Note: the PDK is modified. The flow below ran on IHP SG13G2 with a modified .lib file, in which the cells' delays, pin capacitances and power were randomly rescaled. The results are therefore not those of the original IHP SG13G2. The other PDK files (.lef, .gds, wire RC) are unchanged.

File: src/rtl/psum_store_stage_pkg.sv
// rtl/psum_store_stage_pkg.sv - shared widths, types and FSM states for the psum store stage
package psum_store_stage_pkg;

  localparam int PEROW      = 4;
  localparam int PSUMDWD    = 16;
  localparam int PPADADDRWD = 6;
  localparam int PASSWD     = 4;

  typedef logic [PEROW-1:0][PSUMDWD-1:0] psum_vec_t;

  // Pad write control, laid out the same way the pad controller expects it
  typedef struct packed {
    logic [PPADADDRWD-1:0] waddr;
    logic                  write;
  } ppctl_t;

  typedef enum logic [1:0] {
    ST_IDLE,
    ST_WORK,
    ST_STALL
  } state_t;

endpackage

File: src/rtl/psum_store_stage_if.sv
// rtl/psum_store_stage_if.sv - MAC/PIN operand channels and SS/OUT result channels
interface psum_store_stage_if;
  import psum_store_stage_pkg::*;

  logic                  MAC_rdy;
  logic                  MAC_ack;
  psum_vec_t             i_Psum_MAC;
  logic                  PIN_rdy;
  logic                  PIN_ack;
  psum_vec_t             i_Psum_PIN;
  logic                  SS_rdy;
  logic                  SS_ack;
  logic [PPADADDRWD-1:0] o_ss_waddr;
  logic                  o_ss_write;
  psum_vec_t             o_Psum_SS;
  logic                  OUT_rdy;
  logic                  OUT_ack;
  psum_vec_t             o_Psum_OUT;

  modport master (
    input  MAC_rdy, i_Psum_MAC, PIN_rdy, i_Psum_PIN, SS_ack, OUT_ack,
    output MAC_ack, PIN_ack, SS_rdy, o_ss_waddr, o_ss_write, o_Psum_SS,
           OUT_rdy, o_Psum_OUT
  );

  modport slave (
    output MAC_rdy, i_Psum_MAC, PIN_rdy, i_Psum_PIN, SS_ack, OUT_ack,
    input  MAC_ack, PIN_ack, SS_rdy, o_ss_waddr, o_ss_write, o_Psum_SS,
           OUT_rdy, o_Psum_OUT
  );

endinterface

File: src/rtl/psum_lane_adder.sv
// rtl/psum_lane_adder.sv - lane-wise wrapping psum adder, read-back operand forced to zero on pass 0
module psum_lane_adder
  import psum_store_stage_pkg::*;
(
  input  psum_vec_t mac,
  input  psum_vec_t pin,
  input  logic      zero_pin,
  output psum_vec_t sum
);

  // Each lane wraps modulo 2^PSUMDWD; no saturation
  always_comb begin
    sum = '0;
    for (int l = 0; l < PEROW; l++) begin
      sum[l] = mac[l] + (zero_pin ? {PSUMDWD{1'b0}} : pin[l]);
    end
  end

endmodule

File: src/rtl/psum_store_stage.sv
// rtl/psum_store_stage.sv - accumulates MAC psums into the pad, emitting the final pass on OUT
module psum_store_stage
  import psum_store_stage_pkg::*;
(
  input  logic                  i_clk,
  input  logic                  i_rstn,
  input  logic                  i_start,
  input  logic                  i_inst_reset,
  input  logic                  i_inst_stall,
  input  logic [PPADADDRWD:0]   i_size,
  input  logic [PASSWD-1:0]     i_npass,
  psum_store_stage_if.master    bus,
  output logic                  o_done
);

  state_t                state, state_nxt;
  logic                  full;
  logic                  to_out;
  logic                  last_loaded;
  logic                  done;
  logic [PPADADDRWD-1:0] idx;
  logic [PPADADDRWD-1:0] waddr;
  logic [PASSWD-1:0]     pass;
  logic [PASSWD-1:0]     npass_r;
  logic [PPADADDRWD:0]   size_r;
  psum_vec_t             data;
  psum_vec_t             sum;
  ppctl_t                ss_ctl;

  logic pass0, operands_ok, ss_xfer, out_xfer, xfer, load;
  logic idx_last, pass_last, finish;

  assign pass0       = (pass == '0);
  assign operands_ok = bus.MAC_rdy && (pass0 || bus.PIN_rdy);
  assign ss_xfer     = full && !to_out && bus.SS_ack;
  assign out_xfer    = full && to_out && bus.OUT_ack;
  assign xfer        = ss_xfer || out_xfer;
  // The register refills in the same cycle its pending entry drains
  assign load        = (state == ST_WORK) && !i_inst_reset && !i_inst_stall &&
                       !last_loaded && operands_ok && (!full || xfer);
  assign idx_last    = ({1'b0, idx} == (size_r - 1'b1));
  assign pass_last   = (pass == (npass_r - 1'b1));
  // Once the final entry is in the register, its OUT transfer ends the job
  assign finish      = last_loaded && out_xfer && !i_inst_reset;

  psum_lane_adder u_adder (
    .mac      (bus.i_Psum_MAC),
    .pin      (bus.i_Psum_PIN),
    .zero_pin (pass0),
    .sum      (sum)
  );

  // State register
  always_ff @(posedge i_clk) begin
    if (!i_rstn) state <= ST_IDLE;
    else         state <= state_nxt;
  end

  // Next state: instruction reset dominates stall and completion
  always_comb begin
    state_nxt = state;
    case (state)
      ST_IDLE:  if (i_start) state_nxt = ST_WORK;
      ST_WORK: begin
        if (i_inst_reset)      state_nxt = ST_IDLE;
        else if (finish)       state_nxt = ST_IDLE;
        else if (i_inst_stall) state_nxt = ST_STALL;
      end
      ST_STALL: begin
        if (i_inst_reset)       state_nxt = ST_IDLE;
        else if (finish)        state_nxt = ST_IDLE;
        else if (!i_inst_stall) state_nxt = ST_WORK;
      end
      default: state_nxt = ST_IDLE;
    endcase
  end

  // Data register, routing flag and the idx/pass loop counters
  always_ff @(posedge i_clk) begin
    if (!i_rstn) begin
      full        <= 1'b0;
      to_out      <= 1'b0;
      last_loaded <= 1'b0;
      done        <= 1'b0;
      idx         <= '0;
      pass        <= '0;
      waddr       <= '0;
      size_r      <= '0;
      npass_r     <= '0;
      data        <= '0;
    end else begin
      done <= finish;
      if (state == ST_IDLE) begin
        if (i_start) begin
          size_r      <= i_size;
          npass_r     <= i_npass;
          idx         <= '0;
          pass        <= '0;
          last_loaded <= 1'b0;
          full        <= 1'b0;
        end
      end else if (i_inst_reset) begin
        full <= 1'b0;
      end else if (load) begin
        full   <= 1'b1;
        data   <= sum;
        to_out <= pass_last;
        if (!pass_last) waddr <= idx;
        if (idx_last) begin
          idx         <= '0;
          pass        <= pass + 1'b1;
          last_loaded <= pass_last;
        end else begin
          idx <= idx + 1'b1;
        end
      end else if (xfer) begin
        full <= 1'b0;
      end
    end
  end

  assign ss_ctl.write   = full && !to_out;
  assign ss_ctl.waddr   = waddr;

  assign bus.MAC_ack    = load;
  assign bus.PIN_ack    = load && !pass0;
  assign bus.SS_rdy     = ss_ctl.write;
  assign bus.o_ss_write = ss_ctl.write;
  assign bus.o_ss_waddr = ss_ctl.waddr;
  assign bus.o_Psum_SS  = data;
  assign bus.OUT_rdy    = full && to_out;
  assign bus.o_Psum_OUT = data;
  assign o_done         = done;

endmodule

File: src/flat_wrapper.sv
// flat-port wrapper written by rule: the top's interface ports become plain ports
module psum_store_stage_flat import psum_store_stage_pkg::*;
  (i_clk, i_rstn, i_start, i_inst_reset, i_inst_stall, i_size, i_npass, o_done, bus_MAC_rdy, bus_i_Psum_MAC, bus_PIN_rdy, bus_i_Psum_PIN, bus_SS_ack, bus_OUT_ack, bus_MAC_ack, bus_PIN_ack, bus_SS_rdy, bus_o_ss_waddr, bus_o_ss_write, bus_o_Psum_SS, bus_OUT_rdy, bus_o_Psum_OUT);
  psum_store_stage_if bus_i ();
  input  logic i_clk;
  input  logic i_rstn;
  input  logic i_start;
  input  logic i_inst_reset;
  input  logic i_inst_stall;
  input  logic [PPADADDRWD:0] i_size;
  input  logic [PASSWD-1:0] i_npass;
  output logic o_done;
  input wire logic [$bits(bus_i.MAC_rdy)-1:0] bus_MAC_rdy;
  input wire logic [$bits(bus_i.i_Psum_MAC)-1:0] bus_i_Psum_MAC;
  input wire logic [$bits(bus_i.PIN_rdy)-1:0] bus_PIN_rdy;
  input wire logic [$bits(bus_i.i_Psum_PIN)-1:0] bus_i_Psum_PIN;
  input wire logic [$bits(bus_i.SS_ack)-1:0] bus_SS_ack;
  input wire logic [$bits(bus_i.OUT_ack)-1:0] bus_OUT_ack;
  output wire logic [$bits(bus_i.MAC_ack)-1:0] bus_MAC_ack;
  output wire logic [$bits(bus_i.PIN_ack)-1:0] bus_PIN_ack;
  output wire logic [$bits(bus_i.SS_rdy)-1:0] bus_SS_rdy;
  output wire logic [$bits(bus_i.o_ss_waddr)-1:0] bus_o_ss_waddr;
  output wire logic [$bits(bus_i.o_ss_write)-1:0] bus_o_ss_write;
  output wire logic [$bits(bus_i.o_Psum_SS)-1:0] bus_o_Psum_SS;
  output wire logic [$bits(bus_i.OUT_rdy)-1:0] bus_OUT_rdy;
  output wire logic [$bits(bus_i.o_Psum_OUT)-1:0] bus_o_Psum_OUT;
  assign bus_i.MAC_rdy = bus_MAC_rdy;
  assign bus_i.i_Psum_MAC = bus_i_Psum_MAC;
  assign bus_i.PIN_rdy = bus_PIN_rdy;
  assign bus_i.i_Psum_PIN = bus_i_Psum_PIN;
  assign bus_i.SS_ack = bus_SS_ack;
  assign bus_i.OUT_ack = bus_OUT_ack;
  assign bus_MAC_ack = bus_i.MAC_ack;
  assign bus_PIN_ack = bus_i.PIN_ack;
  assign bus_SS_rdy = bus_i.SS_rdy;
  assign bus_o_ss_waddr = bus_i.o_ss_waddr;
  assign bus_o_ss_write = bus_i.o_ss_write;
  assign bus_o_Psum_SS = bus_i.o_Psum_SS;
  assign bus_OUT_rdy = bus_i.OUT_rdy;
  assign bus_o_Psum_OUT = bus_i.o_Psum_OUT;
  psum_store_stage u_core (.i_clk(i_clk), .i_rstn(i_rstn), .i_start(i_start), .i_inst_reset(i_inst_reset), .i_inst_stall(i_inst_stall), .i_size(i_size), .i_npass(i_npass), .bus(bus_i), .o_done(o_done));
endmodule
File: config.mk
export PLATFORM = ihp-sg13g2
export DESIGN_NAME = psum_store_stage_flat
export DESIGN_NICKNAME = d
export VERILOG_FILES = /design/src/rtl/psum_store_stage_pkg.sv /design/src/rtl/psum_store_stage_if.sv /design/src/rtl/psum_lane_adder.sv /design/src/rtl/psum_store_stage.sv /design/src/flat_wrapper.sv
export SDC_FILE = /design/constraint.sdc
export NUM_CORES = 1
export LEC_CHECK = 0
export BUFFER_PORTS_ARGS = -buffer_cell sg13g2_buf_4
export CAP_MARGIN = 20
export CORE_ASPECT_RATIO = 1.5
export CORE_MARGIN = 20
export CORE_UTILIZATION = 50
export CTS_BUF_LIST = sg13g2_buf_4 sg13g2_buf_8
export DETAILED_ROUTE_END_ITERATION = 7
export LIB_FILES = /design/modified/sg13g2_stdcell_typ_1p20V_25C.lib
export PLACE_DENSITY = 0.87
export SLEW_MARGIN = 20
export SYNTH_ARGS = -nofsm -noshare
export SYNTH_HDL_FRONTEND = slang
export SYNTH_HIERARCHICAL = 1
export SYNTH_SLANG_ARGS = --single-unit
File: constraint.sdc
create_clock -name i_clk -period 3.45 [get_ports i_clk]
set_input_delay 0.5175 -clock i_clk [delete_from_list [all_inputs] [get_ports i_clk]]
set_output_delay 0.5175 -clock i_clk [all_outputs]
set_load 0.01 [all_outputs]
File: ihp-sg13g2_excerpts/config.mk
# From ihp-sg13g2/config.mk (excerpt)
# A value set with ?= is a default, which the design's own settings replace.
export DONT_USE_CELLS += \
sg13g2_lgcp_1 \
sg13g2_sighold \
sg13g2_slgcp_1 \
sg13g2_dfrbp_2
export IO_PLACER_V ?= Metal2
export IO_PLACER_H ?= Metal3
export MIN_ROUTING_LAYER    ?= Metal2
export MAX_ROUTING_LAYER    ?= Metal5
File: ihp-sg13g2_excerpts/tech.lef
# From ihp-sg13g2/lef/sg13g2_tech.lef (excerpt)
LAYER Metal1
  TYPE ROUTING ;
  DIRECTION HORIZONTAL ;
  PITCH 0.42 ;
  WIDTH 0.16 ;
END Metal1
LAYER Metal2
  TYPE ROUTING ;
  DIRECTION VERTICAL ;
  PITCH 0.48 ;
  WIDTH 0.20 ;
END Metal2
LAYER Metal3
  TYPE ROUTING ;
  DIRECTION HORIZONTAL ;
  PITCH 0.42 ;
  WIDTH 0.20 ;
END Metal3
LAYER Metal4
  TYPE ROUTING ;
  DIRECTION VERTICAL ;
  PITCH 0.48 ;
  WIDTH 0.20 ;
END Metal4
LAYER Metal5
  TYPE ROUTING ;
  DIRECTION HORIZONTAL ;
  PITCH 0.42 ;
  WIDTH 0.20 ;
END Metal5
# From ihp-sg13g2/lef/sg13g2_stdcell.lef (excerpt)
SITE CoreSite
  CLASS CORE ;
  SIZE 0.48 BY 3.78 ;
END CoreSite
File: ihp-sg13g2_excerpts/setRC.tcl
# From ihp-sg13g2/setRC.tcl (excerpt)
# Resistance in kohm and capacitance in pF, per um of wire. Final timing uses extracted values instead.
set_layer_rc -layer Metal2 -resistance 2.53519E-03 -capacitance 1.69121E-04
set_layer_rc -layer Metal3 -resistance 1.54329E-03 -capacitance 1.82832E-04
set_layer_rc -layer Metal4 -resistance 6.31424E-04 -capacitance 1.66454E-04
set_layer_rc -layer Metal5 -resistance 6.84051E-04 -capacitance 8.57431E-05
set_wire_rc -signal -resistance 2.07259E-03 -capacitance 1.73072E-04
set_wire_rc -clock -resistance 2.48603E-03 -capacitance 1.44812E-04
File: ihp-sg13g2_excerpts/modified/cells.lib
/* modified .lib (not the original values) */
/* An excerpt, not the whole library; the values are the modified ones that the flow read. It holds,
   for a selection of cell families, the type with the most instances after synthesis of the first
   run. It also covers part of the worst setup path after layout of the first run. Some of that
   path's arcs have their delay table, with only the index points near the path's slews and loads.
   Where several tables fit an arc's edges, the slowest sets its delay; tables that set no delay on
   this path are left out. Further tables are examples, with their first few index points only.
   Everything else is left out. */
/* /design/modified/sg13g2_stdcell_typ_1p20V_25C.lib (modified) */
library (sg13g2_stdcell_typ_1p20V_25C) {
  delay_model : table_lookup;
  capacitive_load_unit (1,pf);
  leakage_power_unit : "1pW";
  time_unit : "1ns";
  voltage_unit : "1V";
  input_threshold_pct_fall : 50;
  input_threshold_pct_rise : 50;
  nom_voltage : 1.2;
  output_threshold_pct_fall : 50;
  output_threshold_pct_rise : 50;
  slew_lower_threshold_pct_fall : 20;
  slew_lower_threshold_pct_rise : 20;
  slew_upper_threshold_pct_fall : 80;
  slew_upper_threshold_pct_rise : 80;
  power_lut_template (POWER_7x7ds1) {
    variable_1 : input_transition_time;
    variable_2 : total_output_net_capacitance;
  }
  lu_table_template (TIMING_DELAY_7x7ds1) {
    variable_1 : input_net_transition;
    variable_2 : total_output_net_capacitance;
  }
  power_lut_template (passive_POWER_7x1ds1) {
    variable_1 : input_transition_time;
  }
  cell (sg13g2_a21o_1) {
    area : 12.7008;
    pin (X) {
      direction : "output";
      function : "((A1*A2)+B1)";
      max_capacitance : 0.3;
      timing () {
        related_pin : "A1";
        timing_sense : positive_unate;
        timing_type : combinational;
        when : "!B1";
        cell_fall (TIMING_DELAY_7x7ds1) {
          index_1 ("0.0186, 0.0966, 0.174, 0.3294");
          index_2 ("0.001, 0.0234, 0.039");
          values ( \
            "0.0846688, 0.143216, 0.176069", \
            "0.112161, 0.171332, 0.204346", \
            "0.130643, 0.191435, 0.2247", \
            "0.157554, 0.221711, 0.255403" \
          );
        }
      }
    }
    pin (A1) {
      direction : "input";
      capacitance : 0.00328827;
    }
    pin (A2) {
      direction : "input";
      capacitance : 0.00339688;
    }
    pin (B1) {
      direction : "input";
      capacitance : 0.00318427;
    }
  }
  cell (sg13g2_a21oi_1) {
    area : 9.072;
    cell_leakage_power : 85.8578;
    pin (Y) {
      direction : "output";
      function : "!((A1*A2)+B1)";
      max_capacitance : 0.3;
    }
    pin (A1) {
      direction : "input";
      capacitance : 0.00364684;
    }
    pin (A2) {
      direction : "input";
      capacitance : 0.00368988;
    }
    pin (B1) {
      direction : "input";
      capacitance : 0.00348273;
    }
  }
  cell (sg13g2_and2_1) {
    area : 9.072;
    cell_leakage_power : 107.336;
    pin (X) {
      direction : "output";
      function : "(A*B)";
      max_capacitance : 0.3;
      timing () {
        related_pin : "A";
        timing_sense : positive_unate;
        timing_type : combinational;
        cell_rise (TIMING_DELAY_7x7ds1) {
          index_1 ("0.0186, 0.0966");
          index_2 ("0.001, 0.0234");
          values ( \
            "0.053038, 0.108066", \
            "0.0787898, 0.134596" \
          );
        }
      }
    }
    pin (A) {
      direction : "input";
      capacitance : 0.0030765;
    }
    pin (B) {
      direction : "input";
      capacitance : 0.00306871;
    }
  }
  cell (sg13g2_buf_1) {
    area : 7.2576;
    cell_leakage_power : 47.4363;
    pin (X) {
      direction : "output";
      function : "A";
      max_capacitance : 0.3;
    }
    pin (A) {
      direction : "input";
      capacitance : 0.0026708;
    }
  }
  cell (sg13g2_buf_4) {
    area : 14.5152;
    pin (X) {
      direction : "output";
      function : "A";
      max_capacitance : 1.2;
      timing () {
        related_pin : "A";
        timing_sense : positive_unate;
        timing_type : combinational;
        cell_fall (TIMING_DELAY_7x7ds1) {
          index_1 ("0.0186, 0.0966");
          index_2 ("0.001, 0.0936");
          values ( \
            "0.0549512, 0.111448", \
            "0.0878637, 0.145248" \
          );
        }
      }
    }
    pin (A) {
      direction : "input";
      capacitance : 0.00436854;
    }
  }
  cell (sg13g2_dfrbpq_1) {
    area : 48.9888;
    cell_leakage_power : 306.31;
    pin (Q) {
      direction : "output";
      function : "IQ";
      max_capacitance : 0.3;
      timing () {
        related_pin : "CLK";
        timing_sense : non_unate;
        timing_type : rising_edge;
        cell_rise (TIMING_DELAY_7x7ds1) {
          index_1 ("0.0186, 0.0966");
          index_2 ("0.001, 0.0234, 0.039");
          values ( \
            "0.139118, 0.197185, 0.235736", \
            "0.172556, 0.231135, 0.269789" \
          );
        }
      }
    }
    pin (CLK) {
      direction : "input";
      capacitance : 0.00326822;
      internal_power () {
        rise_power (passive_POWER_7x1ds1) {
          index_1 ("0.0186, 0.0966");
          values ( \
            "0.0157969, 0.0152445" \
          );
        }
      }
    }
    pin (D) {
      direction : "input";
      capacitance : 0.00167515;
    }
    pin (RESET_B) {
      direction : "input";
      capacitance : 0.00600226;
    }
    ff (IQ,IQN) {
      clear : "RESET_B'";
      clocked_on : "CLK";
      next_state : "D";
    }
  }
  cell (sg13g2_inv_1) {
    area : 5.4432;
    cell_leakage_power : 36.5419;
    pin (Y) {
      direction : "output";
      function : "!(A)";
      max_capacitance : 0.3;
      timing () {
        related_pin : "A";
        timing_sense : negative_unate;
        timing_type : combinational;
        cell_rise (TIMING_DELAY_7x7ds1) {
          index_1 ("0.0186, 0.0966, 0.174");
          index_2 ("0.001, 0.0234");
          values ( \
            "0.0222099, 0.0916887", \
            "0.0430201, 0.137569", \
            "0.053416, 0.173912" \
          );
        }
      }
    }
    pin (A) {
      direction : "input";
      capacitance : 0.00246601;
    }
  }
  cell (sg13g2_mux2_1) {
    area : 18.144;
    cell_leakage_power : 182.291;
    pin (X) {
      direction : "output";
      function : "(!S*A0)+(S*A1)";
      max_capacitance : 0.3;
      timing () {
        related_pin : "A0";
        timing_sense : positive_unate;
        timing_type : combinational;
        cell_rise (TIMING_DELAY_7x7ds1) {
          index_1 ("0.0186, 0.0966, 0.174");
          index_2 ("0.001, 0.0234");
          values ( \
            "0.0653205, 0.123709", \
            "0.0946831, 0.153347", \
            "0.114664, 0.174066" \
          );
        }
      }
    }
    pin (A0) {
      direction : "input";
      capacitance : 0.00347569;
    }
    pin (A1) {
      direction : "input";
      capacitance : 0.00360576;
    }
    pin (S) {
      direction : "input";
      capacitance : 0.00631289;
    }
  }
  cell (sg13g2_nand2_1) {
    area : 7.2576;
    cell_leakage_power : 55.247;
    pin (Y) {
      direction : "output";
      function : "!(A*B)";
      max_capacitance : 0.3;
      internal_power () {
        related_pin : "B";
        rise_power (POWER_7x7ds1) {
          index_1 ("0.0186, 0.0966, 0.174");
          index_2 ("0.001, 0.0234");
          values ( \
            "0.00241687, 0.00259967", \
            "0.00222786, 0.00243101", \
            "0.002372, 0.0023546" \
          );
        }
      }
    }
    pin (A) {
      direction : "input";
      capacitance : 0.00245304;
    }
    pin (B) {
      direction : "input";
      capacitance : 0.0025314;
    }
  }
  cell (sg13g2_nand3b_1) {
    area : 12.7008;
    pin (Y) {
      direction : "output";
      function : "!(!A_N*B*C)";
      max_capacitance : 0.3;
      timing () {
        related_pin : "C";
        timing_sense : negative_unate;
        timing_type : combinational;
        cell_fall (TIMING_DELAY_7x7ds1) {
          index_1 ("0.0966, 0.174");
          index_2 ("0.001, 0.0234");
          values ( \
            "0.114197, 0.304114", \
            "0.136586, 0.339058" \
          );
        }
      }
    }
    pin (A_N) {
      direction : "input";
      capacitance : 0.00188918;
    }
    pin (B) {
      direction : "input";
      capacitance : 0.00252713;
    }
    pin (C) {
      direction : "input";
      capacitance : 0.00254136;
    }
  }
  cell (sg13g2_nor2_1) {
    area : 7.2576;
    cell_leakage_power : 63.8511;
    pin (Y) {
      direction : "output";
      function : "!(A+B)";
      max_capacitance : 0.3;
    }
    pin (A) {
      direction : "input";
      capacitance : 0.0026758;
    }
    pin (B) {
      direction : "input";
      capacitance : 0.00256877;
    }
  }
  cell (sg13g2_nor4_1) {
    area : 10.8864;
    pin (Y) {
      direction : "output";
      function : "!(A+B+C+D)";
      max_capacitance : 0.3;
      timing () {
        related_pin : "C";
        timing_sense : negative_unate;
        timing_type : combinational;
        cell_fall (TIMING_DELAY_7x7ds1) {
          index_1 ("0.174, 0.3294");
          index_2 ("0.001, 0.0234");
          values ( \
            "0.0777833, 0.167313", \
            "0.100853, 0.223262" \
          );
        }
      }
    }
    pin (A) {
      direction : "input";
      capacitance : 0.00262834;
    }
    pin (B) {
      direction : "input";
      capacitance : 0.00264264;
    }
    pin (C) {
      direction : "input";
      capacitance : 0.00261565;
    }
    pin (D) {
      direction : "input";
      capacitance : 0.00249268;
    }
  }
  cell (sg13g2_o21ai_1) {
    area : 9.072;
    cell_leakage_power : 48.1232;
    pin (Y) {
      direction : "output";
      function : "!((A1+A2)*B1)";
      max_capacitance : 0.3;
      timing () {
        related_pin : "B1";
        timing_sense : negative_unate;
        timing_type : combinational;
        when : "(!A1 * A2)";
        cell_rise (TIMING_DELAY_7x7ds1) {
          index_1 ("0.0966, 0.174");
          index_2 ("0.001, 0.0234, 0.039");
          values ( \
            "0.0444929, 0.131058, 0.178606", \
            "0.0556359, 0.163271, 0.214713" \
          );
        }
      }
    }
    pin (A1) {
      direction : "input";
      capacitance : 0.00421444;
    }
    pin (A2) {
      direction : "input";
      capacitance : 0.00417575;
    }
    pin (B1) {
      direction : "input";
      capacitance : 0.00401204;
    }
  }
  cell (sg13g2_or2_1) {
    area : 9.072;
    cell_leakage_power : 70.0859;
    pin (X) {
      direction : "output";
      function : "(A+B)";
      max_capacitance : 0.3;
    }
    pin (A) {
      direction : "input";
      capacitance : 0.00261688;
    }
    pin (B) {
      direction : "input";
      capacitance : 0.00243495;
    }
  }
  cell (sg13g2_or4_1) {
    area : 14.5152;
    pin (X) {
      direction : "output";
      function : "(A+B+C+D)";
      max_capacitance : 0.3;
      timing () {
        related_pin : "A";
        timing_sense : positive_unate;
        timing_type : combinational;
        cell_fall (TIMING_DELAY_7x7ds1) {
          index_1 ("0.0186, 0.0966, 0.174");
          index_2 ("0.0234, 0.039");
          values ( \
            "0.344348, 0.396087", \
            "0.377315, 0.42996", \
            "0.401903, 0.454105" \
          );
        }
      }
    }
    pin (A) {
      direction : "input";
      capacitance : 0.00274312;
    }
    pin (B) {
      direction : "input";
      capacitance : 0.00264698;
    }
    pin (C) {
      direction : "input";
      capacitance : 0.00261225;
    }
    pin (D) {
      direction : "input";
      capacitance : 0.00252523;
    }
  }
  cell (sg13g2_tiehi) {
    area : 7.2576;
    cell_leakage_power : 34.259;
    pin (L_HI) {
      direction : "output";
      function : "1";
    }
  }
  cell (sg13g2_xnor2_1) {
    area : 14.5152;
    cell_leakage_power : 105.174;
    pin (Y) {
      direction : "output";
      function : "!(A^B)";
      max_capacitance : 0.3;
      timing () {
        related_pin : "A";
        timing_sense : non_unate;
        timing_type : combinational;
        cell_rise (TIMING_DELAY_7x7ds1) {
          index_1 ("0.0186, 0.0966, 0.174");
          index_2 ("0.001, 0.0234, 0.039");
          values ( \
            "0.0669072, 0.22929, 0.339907", \
            "0.100783, 0.268857, 0.379921", \
            "0.121828, 0.303031, 0.415055" \
          );
        }
      }
      internal_power () {
        related_pin : "B";
        rise_power (POWER_7x7ds1) {
          index_1 ("0.0186, 0.0966");
          index_2 ("0.001, 0.0234");
          values ( \
            "0.0141593, 0.0141004", \
            "0.0135591, 0.0138397" \
          );
        }
      }
    }
    pin (A) {
      direction : "input";
      capacitance : 0.00708346;
    }
    pin (B) {
      direction : "input";
      capacitance : 0.00641127;
    }
  }
}
Results with the modified .lib:
* Word level (Yosys, flattened, before mapping)
Index checks and enable logic that the tools add are counted.
Word-level totals: flip-flop bits (word level) 97, bits in latches 0, memory bits (writable) 0, memory bits (read-only) 0, bits of input ports 148, memories 0
Operators by class: add/subtract/negate cells 8, $mul 0, div/mod/pow operators 0, $lt $le $gt $ge 0, equal/unequal tests 8, shifts and indexed selects 0, mux-type cells 31, bitwise operators 3, reduce and logical (&&, ||, !) cells 34
Operators with widths (number):
- 16-bit adder | 4
- 16-bit two-way mux | 4
- 6-bit two-way mux | 5
- 4-bit two-way mux | 5
- 2-bit two-way mux | 7
- 1-bit logical AND | 13
- 1-bit two-way mux | 9
- 3-bit AND reduction | 3
- 4-bit by 3-bit inequality test with 1-bit output, second input constant | 2
- 4-bit AND reduction | 2
- 6-bit by 7-bit == test with 1-bit output | 1
- 7-bit by 1-bit subtractor with 7-bit output, second input constant | 1
- 6-bit by 1-bit adder with 6-bit output, second input constant | 1
- 1-bit zero test | 6
- 2-bit one-hot mux with 3 select lines | 1
- 4-bit by 1-bit adder with 4-bit output, second input constant | 1
- 4-bit == test | 1
- 4-bit zero test | 1
- 2-bit AND reduction | 2
- 2-bit nonzero test | 2
- 4-bit nonzero test | 1
- 4-bit by 1-bit subtractor with 4-bit output, second input constant | 1
- 1-bit logical OR | 3
- 1-bit NOT | 3
- 5 further kinds | 5

* Logic depth before layout (Yosys ltp)
Gate-level depths: netlist of the first run.
depth in word-level cells 9, mapped depth 22, mapped depth without buffers 17

* Modules after synthesis
Netlist of the first run, hierarchy kept.
By module, submodules not included:
- psum_store_stage | instances 1, cells each 572, area an instance 8841.5 µm², seq. area each 4751.9 µm²
- psum_lane_adder | instances 1, cells each 578, area an instance 5785.6 µm², seq. area each 0.0 µm²

* Worst setup path before layout of the first run
No wires, ideal clock.
path type input-to-reg, from in bus_i_Psum_PIN[33], to reg u_core.data, in the netlist u_core/bus.o_Psum_OUT[47], arrival time 2.746 ns, required time 3.338 ns, setup slack 0.592 ns, stages 19, path through or2_1 > a221oi_1 > nor4_1 > or4_1 > buf_4 > a21o_1 > buf_4 > a221oi_1 > a22oi_1 > or3_1 > buf_4 > a21o_1 > nor4_1 > a21oi_1 > a22oi_1 > nand3b_1 > a21oi_1 > nand2_1 > a21oi_1
RTL lines:
- start, declared | RTL line flat_wrapper.sv:16 | input wire logic [$bits(bus_i.i_Psum_PIN)-1:0] bus_i_Psum_PIN;
- end signal, assigned | RTL line psum_store_stage.sv:106 | data <= sum;
- end, declared | RTL line psum_store_stage.sv:26 | psum_vec_t data;

* The excerpt's cells in the synthesized netlist of the first run
Cells by type:
- nand2_1 | number 226, area of all instances 1640.2 µm²
- a21oi_1 | number 128, area of all instances 1161.2 µm²
- buf_1 | number 102, area of all instances 740.3 µm²
- dfrbpq_1 | number 97, area of all instances 4751.9 µm²
- xnor2_1 | number 95, area of all instances 1378.9 µm²
- nor2_1 | number 84, area of all instances 609.6 µm²
- o21ai_1 | number 81, area of all instances 734.8 µm²
- inv_1 | number 42, area of all instances 228.6 µm²
- and2_1 | number 34, area of all instances 308.4 µm²
- a21o_1 | number 15, area of all instances 190.5 µm²
- or2_1 | number 14, area of all instances 127.0 µm²
- buf_4 | number 9, area of all instances 130.6 µm²
- mux2_1 | number 8, area of all instances 145.2 µm²
- nand3b_1 | number 8, area of all instances 101.6 µm²
- nor4_1 | number 7, area of all instances 76.2 µm²
- or4_1 | number 4, area of all instances 58.1 µm²
- tiehi | number 1, area of all instances 7.3 µm²
- types not in the excerpt (23) | number 195, area of all instances 2236.6 µm²
- all cells | number 1150, area of all instances 14627.1 µm²

* Worst setup path after layout of the first run, arc by arc
Extracted parasitics: loads include the wires, and delays are computed at the effective capacitance, not at the whole load.
Launch: path type input-to-reg, input arrival 0.5175 ns
Arc by arc:
- buf_4 | arc A -> X, edges fall -> fall, wire delay to the input 0.0001 ns, input slew 0.0001 ns, output load 0.0162 pF, cell delay 0.0564 ns, output arrival 0.5739 ns
- or2_1 | arc A -> X, edges fall -> fall, wire delay to the input 0.0001 ns, input slew 0.0230 ns, output load 0.0114 pF, cell delay 0.1566 ns, output arrival 0.7306 ns
- a221oi_1 | arc B1 -> Y, edges fall -> rise, wire delay to the input 0.0001 ns, input slew 0.0643 ns, output load 0.0170 pF, cell delay 0.2351 ns, output arrival 0.9658 ns
- nor4_1 | arc C -> Y, edges rise -> fall, wire delay to the input 0.0002 ns, input slew 0.2474 ns, output load 0.0034 pF, cell delay 0.0998 ns, output arrival 1.0659 ns
- or4_1 | arc A -> X, edges fall -> fall, wire delay to the input 0.0000 ns, input slew 0.0668 ns, output load 0.0250 pF, cell delay 0.3698 ns, output arrival 1.4356 ns
- a21o_1 | arc A1 -> X, edges fall -> fall, wire delay to the input 0.0004 ns, input slew 0.1367 ns, output load 0.0260 pF, cell delay 0.1872 ns, output arrival 1.6233 ns
- a221oi_1 | arc B1 -> Y, edges fall -> rise, wire delay to the input 0.0003 ns, input slew 0.0850 ns, output load 0.0143 pF, cell delay 0.2195 ns, output arrival 1.8430 ns
- a22oi_1 | arc A2 -> Y, edges rise -> fall, wire delay to the input 0.0002 ns, input slew 0.2176 ns, output load 0.0078 pF, cell delay 0.1327 ns, output arrival 1.9759 ns
- or3_1 | arc A -> X, edges fall -> fall, wire delay to the input 0.0000 ns, input slew 0.0834 ns, output load 0.0246 pF, cell delay 0.2939 ns, output arrival 2.2699 ns
- o21ai_1 | arc B1 -> Y, edges fall -> rise, wire delay to the input 0.0002 ns, input slew 0.1211 ns, output load 0.0117 pF, cell delay 0.0926 ns, output arrival 2.3627 ns
- nand3b_1 | arc C -> Y, edges rise -> fall, wire delay to the input 0.0000 ns, input slew 0.1304 ns, output load 0.0041 pF, cell delay 0.1513 ns, output arrival 2.5140 ns
- a22oi_1 | arc B1 -> Y, edges fall -> rise, wire delay to the input 0.0000 ns, input slew 0.0925 ns, output load 0.0197 pF, cell delay 0.1845 ns, output arrival 2.6985 ns
- nor2_1 | arc B -> Y, edges rise -> fall, wire delay to the input 0.0003 ns, input slew 0.1827 ns, output load 0.0031 pF, cell delay 0.0662 ns, output arrival 2.7650 ns
- nand3b_1 | arc A_N -> Y, edges fall -> fall, wire delay to the input 0.0000 ns, input slew 0.0463 ns, output load 0.0042 pF, cell delay 0.1438 ns, output arrival 2.9089 ns
- a21oi_1 | arc A2 -> Y, edges fall -> rise, wire delay to the input 0.0000 ns, input slew 0.0884 ns, output load 0.0036 pF, cell delay 0.0885 ns, output arrival 2.9974 ns
- nand2_1 | arc A -> Y, edges rise -> fall, wire delay to the input 0.0000 ns, input slew 0.0624 ns, output load 0.0044 pF, cell delay 0.0790 ns, output arrival 3.0765 ns
- a21oi_1 | arc A2 -> Y, edges fall -> rise, wire delay to the input 0.0000 ns, input slew 0.0620 ns, output load 0.0043 pF, cell delay 0.0833 ns, output arrival 3.1598 ns
End of the path: arrival time 3.1598 ns, required time 3.5460 ns, setup slack 0.3862 ns

Results with the modified .lib:
==> results_dict.tcl, run 1 <==
set metrics [dict create \
    worstHoldPathCells 2 \
    nFillCells 1460 \
    routedWlPerCell_um 25.0 \
    setup_viol 0 \
    cts_tree "built" \
    wl_metal4_um 2720 \
    grt_pass1_wl_um 56200 \
    multiInputGateArea_um2 8620 \
    hp-start "u_core/last_loaded" \
    rsz0062_at_grt "no" \
    holdBufCountCts 0 \
    initial_core_util_pct 51.5 \
    critPathArrivalTime_ps 3160 \
    fin_crit_sh_pct 88.8 \
    setup-tns-final_ps 0 \
    post_cts_resize_count 0 \
    grt_usage_pct 11.0 \
    diodes 0 \
    critPathMaxFanout 5 \
    postSynthAreaPerCell_um2 12.7 \
    fin_util_pct 68.3 \
    root_buffer "buf_8" \
    highest_layer "Metal4" \
    fin_nets 1636 \
    fin_ws_ps 386 \
    clock_path_buffers 2 \
    dr.pass1.iters 4 \
    io_pins 288 \
    via_count 8564 \
    finalPower_mw 3.59 \
    min_period_ps 3060 \
    ff2ff_path_depth 19 \
    vias_per_cell 5.71 \
    status "complete, but fails checks" \
    die_area_um2 44800 \
    clock-sinks 97 \
    synth_seq_area_share_pct 32.5 \
    synth_cell_type_count 40 \
    drive_above_1_share_pct 21.4 \
    r2r_setup_slack_ps 450 \
    holdPathEnd "u_core/last_loaded" \
    path_clk_slew_ps 30 \
    grt_pass1_vias 8183 \
    violations "fanout limit" \
    finClkSkew_ps 13.7 \
    syn-cell-area_um2 14600 \
    slew_viol_final 0 \
    fp.dieW_um 180 \
    synth-seq-cells 97 \
    io_buffers 287 \
    clk_latency_ps 220 \
    max_slew_margin_pct 80.0 \
    place_ws_ps 213 \
    irDropWorstVdd_v 0.00509 \
    critPathKind "input port to flop" \
    wl_metal2_um 20100 \
    maxCapViolations 0 \
    power.leakage_nw 395 \
    die_y_um 249 \
    synthCells 1150 \
    place_area_um2 18900 \
    num_rows 54 \
    gr-total-overflow 0 \
    area.sequential_um2 4750 \
    wirelength_um 37500 \
    start_kind "input port" \
    cts_buffers 17 \
    nWellTaps 0 \
    clock.fmax_ghz 0.326 \
    core_um2 28400 \
    grt_max_degree 17 \
    drv_fanout 1 \
    drtIter0Drc 614 \
    reg2reg_to "u_core/bus.o_Psum_OUT[47]" \
    gp_congestion 0.595 \
    wl_metal3_um 14700 \
    tightest_slew_ps 501 \
    drc 0 \
    hold_violations 0 \
    antenna_found_initial 0 \
    dpl.hpwl_um 32200 \
    cp.required_ps 3550 \
    yosysWarnings 5 \
    drtAntennaViolNets 0 \
    syn_to_final_growth_pct 32.6 \
    p_per_area_nw_per_um2 185 \
    hp-class "flop to flop" \
    end_kind "flop" \
    r2r-start "u_core/pass[0]" \
    htreeDepth 4 \
    final_area_um2 19400 \
]
[area by class of cell]
cell class | count | area share, %
Clock inverter | 15 | 0.421
Multi-Input combinational cell | 886 | 44.4
Timing Repair Buffer | 346 | 23.7
Sequential cell | 97 | 24.5
Inverter | 43 | 1.23
Clock buffer | 17 | 2.07
Tie cell | 97 | 3.63
[repair_timing]
item | 4_1_cts | 5_1_grt
hold endpoints to repair | 0 | 0
setup buffers | 0 | 2
setup endpoints to repair | 0 | 1
[Yosys cell counts (all sizes together)]
cell    instances  share of area [%]
nand2         229                 11
a21oi         131                8.2
buf           123                6.9
dfrbpq         97                 32
xnor2          95                9.4
nor2           85                4.2
o21ai          81                5.0
inv            43                1.6
xor2           35                3.5
and2           34                2.1
nor2b          29                1.8
nor3           24                1.6
nand3          19                1.2
a22oi          16                1.2
a21o           15                1.3
or2            15               0.94
a221oi         14                1.4
nand2b         14               0.91
mux2            9                1.1
nor4            9               0.82
nand3b          8               0.69
nand4           8               0.60
or3             7               0.61
and3            4               0.35
or4             4               0.40
and4            1              0.099
tiehi           1              0.050
[per-stage QoR]
| stage | cells | hold WS, ps |
|---|---|---|
| after floorplan | 1246 | 254 |
| after global placement | 1467 | 277 |
| after detailed placement | 1467 | 281 |
| after CTS | 1499 | 288 |
| after global routing | 1501 | 305 |
| final | 1501 | 291 |
[logic make-up after synthesis]
| logic type | count (synthesis) | share of synthesized area, % |
|---|---|---|
| AND/OR/NAND/NOR | 490 | 27.8 |
| AO/OA/AOI/OAI | 257 | 17.1 |
| buffers and inverters | 166 | 8.53 |
| XOR/XNOR | 130 | 12.9 |
| flip-flops | 97 | 32.5 |
| multiplexers | 9 | 1.13 |
| other | 1 | 0.0496 |
[metal layers]
layer	track usage [%]	vias to the layer above
Metal1	-	4422
Metal2	29.5	3806
Metal3	15.3	336
Metal4	0.982	0
Metal5	0	-
[worst max-delay path: stages]
cell	delay, ps
buf_4	60
or2_1	160
a221oi_1	240
nor4_1	100
or4_1	370
a21o_1	190
a221oi_1	220
a22oi_1	130
or3_1	290
o21ai_1	90
nand3b_1	150
a22oi_1	180
nor2_1	70
nand3b_1	140
a21oi_1	90
nand2_1	80
a21oi_1	80
[state kept, by name, indices dropped and copies added (netlist names)]
| name | flops |
|---|---|
| u_core/bus.o_Psum_OUT | 64 |
| u_core/to_out | 1 |
| u_core/state | 2 |
| u_core/size_r | 7 |
| u_core/last_loaded | 1 |
| u_core/full | 1 |
| u_core/o_done | 1 |
| u_core/idx | 6 |
| u_core/bus.o_ss_waddr | 6 |
| u_core/pass | 4 |
| u_core/npass_r | 4 |
[power breakdown]
part	switching (mW)	internal (mW)	total (mW)
registers	0.0138	2.21	2.22
clock network	0.344	0.545	0.889
logic	0.196	0.285	0.481
[cell usage in the layout, fill, tap and decap left out, drive strengths merged]
| cell | instances |
|---|---|
| nor2b | 29 |
| nand3 | 19 |
| a21o | 15 |
| inv | 58 |
| or4 | 4 |
| or3 | 7 |
| nand3b | 8 |
| a22oi | 16 |
| nand4 | 8 |
| mux2 | 9 |
| a21oi | 131 |
| nor2 | 85 |
| buf | 363 |
| nor3 | 24 |
| nand2 | 229 |
| tiehi | 97 |
| and2 | 34 |
| nand2b | 14 |
| or2 | 15 |
| and3 | 4 |
| xor2 | 35 |
| a221oi | 14 |
| and4 | 1 |
| xnor2 | 95 |
| nor4 | 9 |
| dfrbpq | 97 |
| o21ai | 81 |
[worst max path at each step]
| stage | to | slack (ps) | startpoint | cells past startpoint |
|---|---|---|---|---|
| finish | u_core/bus.o_Psum_OUT[47] | 390 | bus_i_Psum_PIN[33] | 17 |
| global route | u_core/bus.o_Psum_OUT[47] | 140 | bus_i_Psum_PIN[33] | 17 |
| CTS | u_core/bus.o_Psum_OUT[47] | 270 | u_core/pass[0] | 18 |
| detailed placement | u_core/bus.o_Psum_OUT[47] | 210 | bus_i_Psum_PIN[33] | 17 |
| global placement | u_core/bus.o_Psum_OUT[47] | 330 | bus_i_Psum_PIN[33] | 17 |
| floorplan | u_core/bus.o_Psum_OUT[47] | 590 | bus_i_Psum_PIN[33] | 19 |
Note: power is estimated with default switching activity, not from simulation.
==> run 2: changes to the inputs <==
- HOLD_SLACK_MARGIN: unset -> 0.1
- clock period: 3.45 -> 3.35 ns (I/O delays scaled with it)
Results with the modified .lib:
==> results_dict.tcl, run 2 (same netlist as run 1, synthesis figures left out) <==
set metrics [dict create \
    largest_reg_flops 64 \
    place_area_um2 18900 \
    root_buffer "buf_8" \
    diodes 0 \
    antenna_found_initial 0 \
    critPathKind "input port to flop" \
    core_um2 28400 \
    finalPower_mw 3.70 \
    hold_violations 0 \
    final_common_cell "buf_4" \
    irDropWorstVdd_v 0.00505 \
    htreeDepth 4 \
    io_pins 288 \
    fin_nets 1635 \
    wl_metal4_um 2180 \
    cpPeakStageDelay_ps 370 \
    fin_crit_sh_pct 91.3 \
    drv_fanout 1 \
    grt_usage_pct 11.2 \
    fin_ws_ps 293 \
    gp_congestion 0.598 \
    min_period_ps 3060 \
    fp.dieW_um 180 \
    clock-sinks 97 \
    power.leakage_nw 397 \
    syn_to_final_growth_pct 32.7 \
    drtAntennaViolNets 0 \
    dpl.cell_count 1467 \
    start_kind "input port" \
    clock.fmax_ghz 0.327 \
    max_slew_margin_pct 71.7 \
    p_per_area_nw_per_um2 191 \
    place_ws_ps 123 \
    path_clk_slew_ps 30 \
    wl_metal3_um 14700 \
    grt_pass1_vias 8200 \
    highest_layer "Metal5" \
    drc 0 \
    post_cts_resize_count 0 \
    violations "fanout limit" \
    final_area_um2 19400 \
    setup-tns-final_ps 0 \
    crit_chain "buf_4 -> or2_1 -> a221oi_1 -> nor4_1 -> or4_1 -> a21o_1 -> a221oi_1 -> a22oi_1 -> or3_1 -> o21ai_1 -> nand3b_1 -> a22oi_1 -> nor2_1 -> nand3b_1 -> a21oi_1 -> nand2_1 -> a21oi_1" \
    initial_core_util_pct 51.5 \
    status "complete, but fails checks" \
    hold_slack_ps 299 \
    maxCapViolations 0 \
    die_area_um2 44800 \
    rsz0062_at_grt "no" \
    slew_viol_final 0 \
    gr-total-overflow 0 \
    cts_tree "built" \
    tightest_slew_ps 710 \
    mostFrequentLayoutCells "buf_4, nand2_1, a21oi_1, dfrbpq_1, tiehi" \
    nWellTaps 0 \
    grt_max_degree 17 \
    end_kind "flop" \
    grt_pass1_wl_um 56500 \
    vias_per_cell 5.70 \
    dr.pass1.iters 5 \
    routedWlPerCell_um 25.2 \
    via_count 8555 \
    wirelength_um 37800 \
    drtIter0Drc 557 \
    stdcell_count 1500 \
    num_rows 54 \
    clock_path_buffers 2 \
    critPathMaxFanout 5 \
    cp.required_ps 3460 \
    drive_above_1_share_pct 21.7 \
    crit_slowest_cell "or4_1" \
    setup_viol 0 \
    critPathArrivalTime_ps 3160 \
    io_buffers 287 \
    dpl.hpwl_um 32100 \
    hp-class "flop to flop" \
    die_y_um 249 \
    clk_latency_ps 220 \
    fin_util_pct 68.3 \
    cts_buffers 17 \
    wl_metal2_um 20900 \
    finClkSkew_ps 6.06 \
]
run 2: cell count changes in the layout (fill, tap and decap cells not counted), sizes merged:
cell and delta:
buf -1
run 2: area by class of cell:
type	instances	area (um^2)
Fill cell	1460	9000
Clock inverter	15	81.6
Tie cell	97	704
Timing Repair Buffer	345	4610
Multi-Input combinational cell	886	8620
Sequential cell	97	4750
Clock buffer	17	401
Inverter	43	240
run 2: critical path, delay by kind of cell:
family | cells | cell delay [ps]
compound gates | 8 | 1230
buf+inv | 1 | 60
simple gates | 8 | 1370
run 2: power breakdown:
| group | switching, mW | internal, mW | total [mW] |
|---|---|---|---|
| clock | 0.355 | 0.561 | 0.917 |
| combinational | 0.204 | 0.295 | 0.499 |
| sequential | 0.0145 | 2.27 | 2.29 |
run 2: final timing paths:
check	start	end	slack, ps	cells past startpoint
max	bus_i_Psum_PIN[33]	u_core/bus.o_Psum_OUT[47]	290	17
min	u_core/last_loaded	u_core/last_loaded	300	2
max reg2reg	u_core/pass[0]	u_core/bus.o_Psum_OUT[47]	420	18
min reg2reg	u_core/last_loaded	u_core/last_loaded	300	2
run 2: per-layer routing:
layer   global-route usage (%)  vias to the layer above
Metal4                   0.754                        2
Metal2                    30.0                     3840
Metal3                    15.4                      294
Metal1                       -                     4419
Metal5                       0                        -
run 2: timing repair:
item	in CTS	in global routing
setup buffers	0	1
endpoints found under the setup margin	0	2
hold buffers	0	0
==> run 3: changes to the inputs <==
- PLACE_DENSITY: 0.87 -> 0.86
- SYNTH_HIERARCHICAL: 1 -> unset
Results with the modified .lib:
==> results_dict.tcl, run 3 <==
set metrics [dict create \
    fin_util_pct 67.8 \
    drv_fanout 1 \
    die_area_um2 46400 \
    vias_per_cell 5.77 \
    grt_max_degree 17 \
    status "complete, but fails checks" \
    routedWlPerCell_um 25.7 \
    multiInputGateArea_um2 9260 \
    power.leakage_nw 408 \
    fin_nets 1695 \
    via_count 9002 \
    clock_path_buffers 2 \
    violations "fanout limit" \
    synth_cell_type_count 35 \
    wl_metal4_um 2140 \
    die_y_um 254 \
    synthMostInstantiatedCell "nor2_1" \
    grt_pass1_wl_um 61400 \
    end_kind "flop" \
    holdBufCountCts 0 \
    post_cts.repair.setup_buffers 0 \
    io_pins 288 \
    slew_viol_final 0 \
    critPathArrivalTime_ps 3070 \
    drtIter0Drc 644 \
    fp.dieW_um 183 \
    cts_buffers 17 \
    syn-cell-area_um2 15300 \
    dpl.cell_count 1528 \
    synth.area.top_cells "dfrbpq_1, xnor2_1, nor2_1, nand2_1, buf_1" \
    stdcell_count 1560 \
    setup-tns-final_ps 0 \
    grt_usage_pct 11.5 \
    irDropWorstVdd_v 0.00903 \
    post_cts_resize_count 0 \
    core_um2 29500 \
    htreeDepth 4 \
    p_per_area_nw_per_um2 196 \
    largest_reg_flops 64 \
    critPathMaxFanout 7 \
    synth_commonest_cells "nor2_1, nand2_1, buf_1" \
    min_period_ps 2960 \
    wl_metal2_um 21900 \
    rsz0062_at_grt "no" \
    gr-total-overflow 0 \
    wirelength_um 40100 \
    dr.pass1.iters 5 \
    nFillCells 1582 \
    final_area_um2 20000 \
    dpl.hpwl_um 34000 \
    area.sequential_um2 4750 \
    place_area_um2 19600 \
    clock.fmax_ghz 0.337 \
    maxCapViolations 0 \
    synth_largest_area_cell "dfrbpq_1" \
    syn_to_final_growth_pct 31.2 \
    synth-seq-cells 97 \
    clock-sinks 97 \
    mostFrequentLayoutCells "buf_4, nor2_1, nand2_1, dfrbpq_1, tiehi" \
    postSynthAreaPerCell_um2 12.5 \
    io_buffers 287 \
    gp_congestion 0.588 \
    hp-class "flop to flop" \
    finClkSkew_ps 6.02 \
    final_common_cell "buf_4" \
    antenna_found_initial 0 \
    critPathKind "flop to flop" \
    path_clk_slew_ps 30 \
    root_buffer "buf_8" \
    synthCells 1219 \
    synth_seq_area_share_pct 31.1 \
    tightest_slew_ps 361 \
    wl_metal3_um 16100 \
    initial_core_util_pct 51.7 \
    hold_violations 0 \
    setup_viol 0 \
    drc 0 \
    nWellTaps 0 \
    yosys_most_used_dff "dfrbpq_1" \
    cts_tree "built" \
    drtAntennaViolNets 0 \
    diodes 0 \
    drive_above_1_share_pct 20.0 \
    fin_crit_sh_pct 88.5 \
    grt_pass1_vias 8684 \
    synth_top_area_share_pct 31.1 \
    start_kind "flop" \
    cp.required_ps 3460 \
    yosysWarnings 1 \
    clk_latency_ps 220 \
    max_slew_margin_pct 85.6 \
    num_rows 55 \
]
run 3: cell count changes after synthesis, moves of 8 or more:
| cell | before | now |
|---|---|---|
| nand2_1 | 226 | 144 |
| nor2_1 | 84 | 149 |
| nand3_1 | 19 | 66 |
| a21oi_1 | 128 | 94 |
| buf_1 | 102 | 136 |
| nor3_1 | 22 | 52 |
| nand2b_1 | 13 | 30 |
| nor2b_1 | 29 | 17 |
| nand4_1 | 8 | 18 |
| a21o_1 | 15 | 24 |
| buf_2 | 10 | 1 |
| inv_1 | 42 | 33 |
| and3_1 | 3 | 11 |
run 3: final cells by class:
cell class / count / area share [%]
clock buffers: 17 / 2.00
flip-flops and latches: 97 / 23.7
clock inverters: 15 / 0.408
tie cells: 97 / 3.51
inverters: 33 / 0.897
repair buffers: 354 / 23.2
multi-input cells: 947 / 46.2
run 3: kinds of logic after synthesis:
group                  after synthesis  share of synthesized area, %
AO/OA/AOI/OAI                      235                          15.4
XOR/XNOR                           124                          11.8
buffers and inverters              174                          8.14
flip-flops                          97                          31.1
multiplexers                         7                         0.832
other                                1                        0.0475
AND/OR/NAND/NOR                    581                          32.7
run 3: worst max-delay path, stage by stage (launching register included):
cell	delay, ps
dfrbpq_1	180
buf_1	110
or4_1	360
nand2_2	120
xnor2_1	240
nand4_1	270
nand2b_2	130
a22oi_1	160
a22oi_1	280
or3_1	240
nand4_1	270
nor3_1	190
nor4_2	90
xor2_1	130
a21oi_1	80
run 3: layer usage:
layer	global-route usage (%)	part of all wire [%]	vias up
Metal4	0.402	5.3	4
Metal5	0	0.012	-
Metal3	15.9	40	310
Metal2	31.5	55	3982
Metal1	-	-	4706
run 3: path summary, 6_finish.rpt:
path,from,end,slack [ps],cells after the start
max,u_core.pass[1],u_core.bus.o_Psum_OUT[31],390,14
max reg2reg,u_core.pass[1],u_core.bus.o_Psum_OUT[31],390,14
min,u_core.bus.o_Psum_OUT[2],u_core.bus.o_Psum_OUT[2],300,2
min reg2reg,u_core.bus.o_Psum_OUT[2],u_core.bus.o_Psum_OUT[2],300,2
run 3: per-stage QoR:
| stage | setup slack (ps) | hold slack [ps] | power [mW] |
|---|---|---|---|
| 6_report | 386 | 297 | 3.94 |
| 5_1_grt | 210 | 311 | 4.05 |
| 4_1_cts | 470 | 297 | 3.95 |
| 3_5_place_dp | 418 | 287 | 3.03 |
| 3_3_place_gp | 479 | 285 | 3.02 |
| 2_1_floorplan | 917 | 264 | 2.76 |
run 3: where the power goes:
part	total (mW)	switching [mW]	internal [mW]
logic	0.711	0.309	0.401
clock network	0.919	0.357	0.561
registers	2.30	0.0180	2.29
total	3.94	0.685	3.25
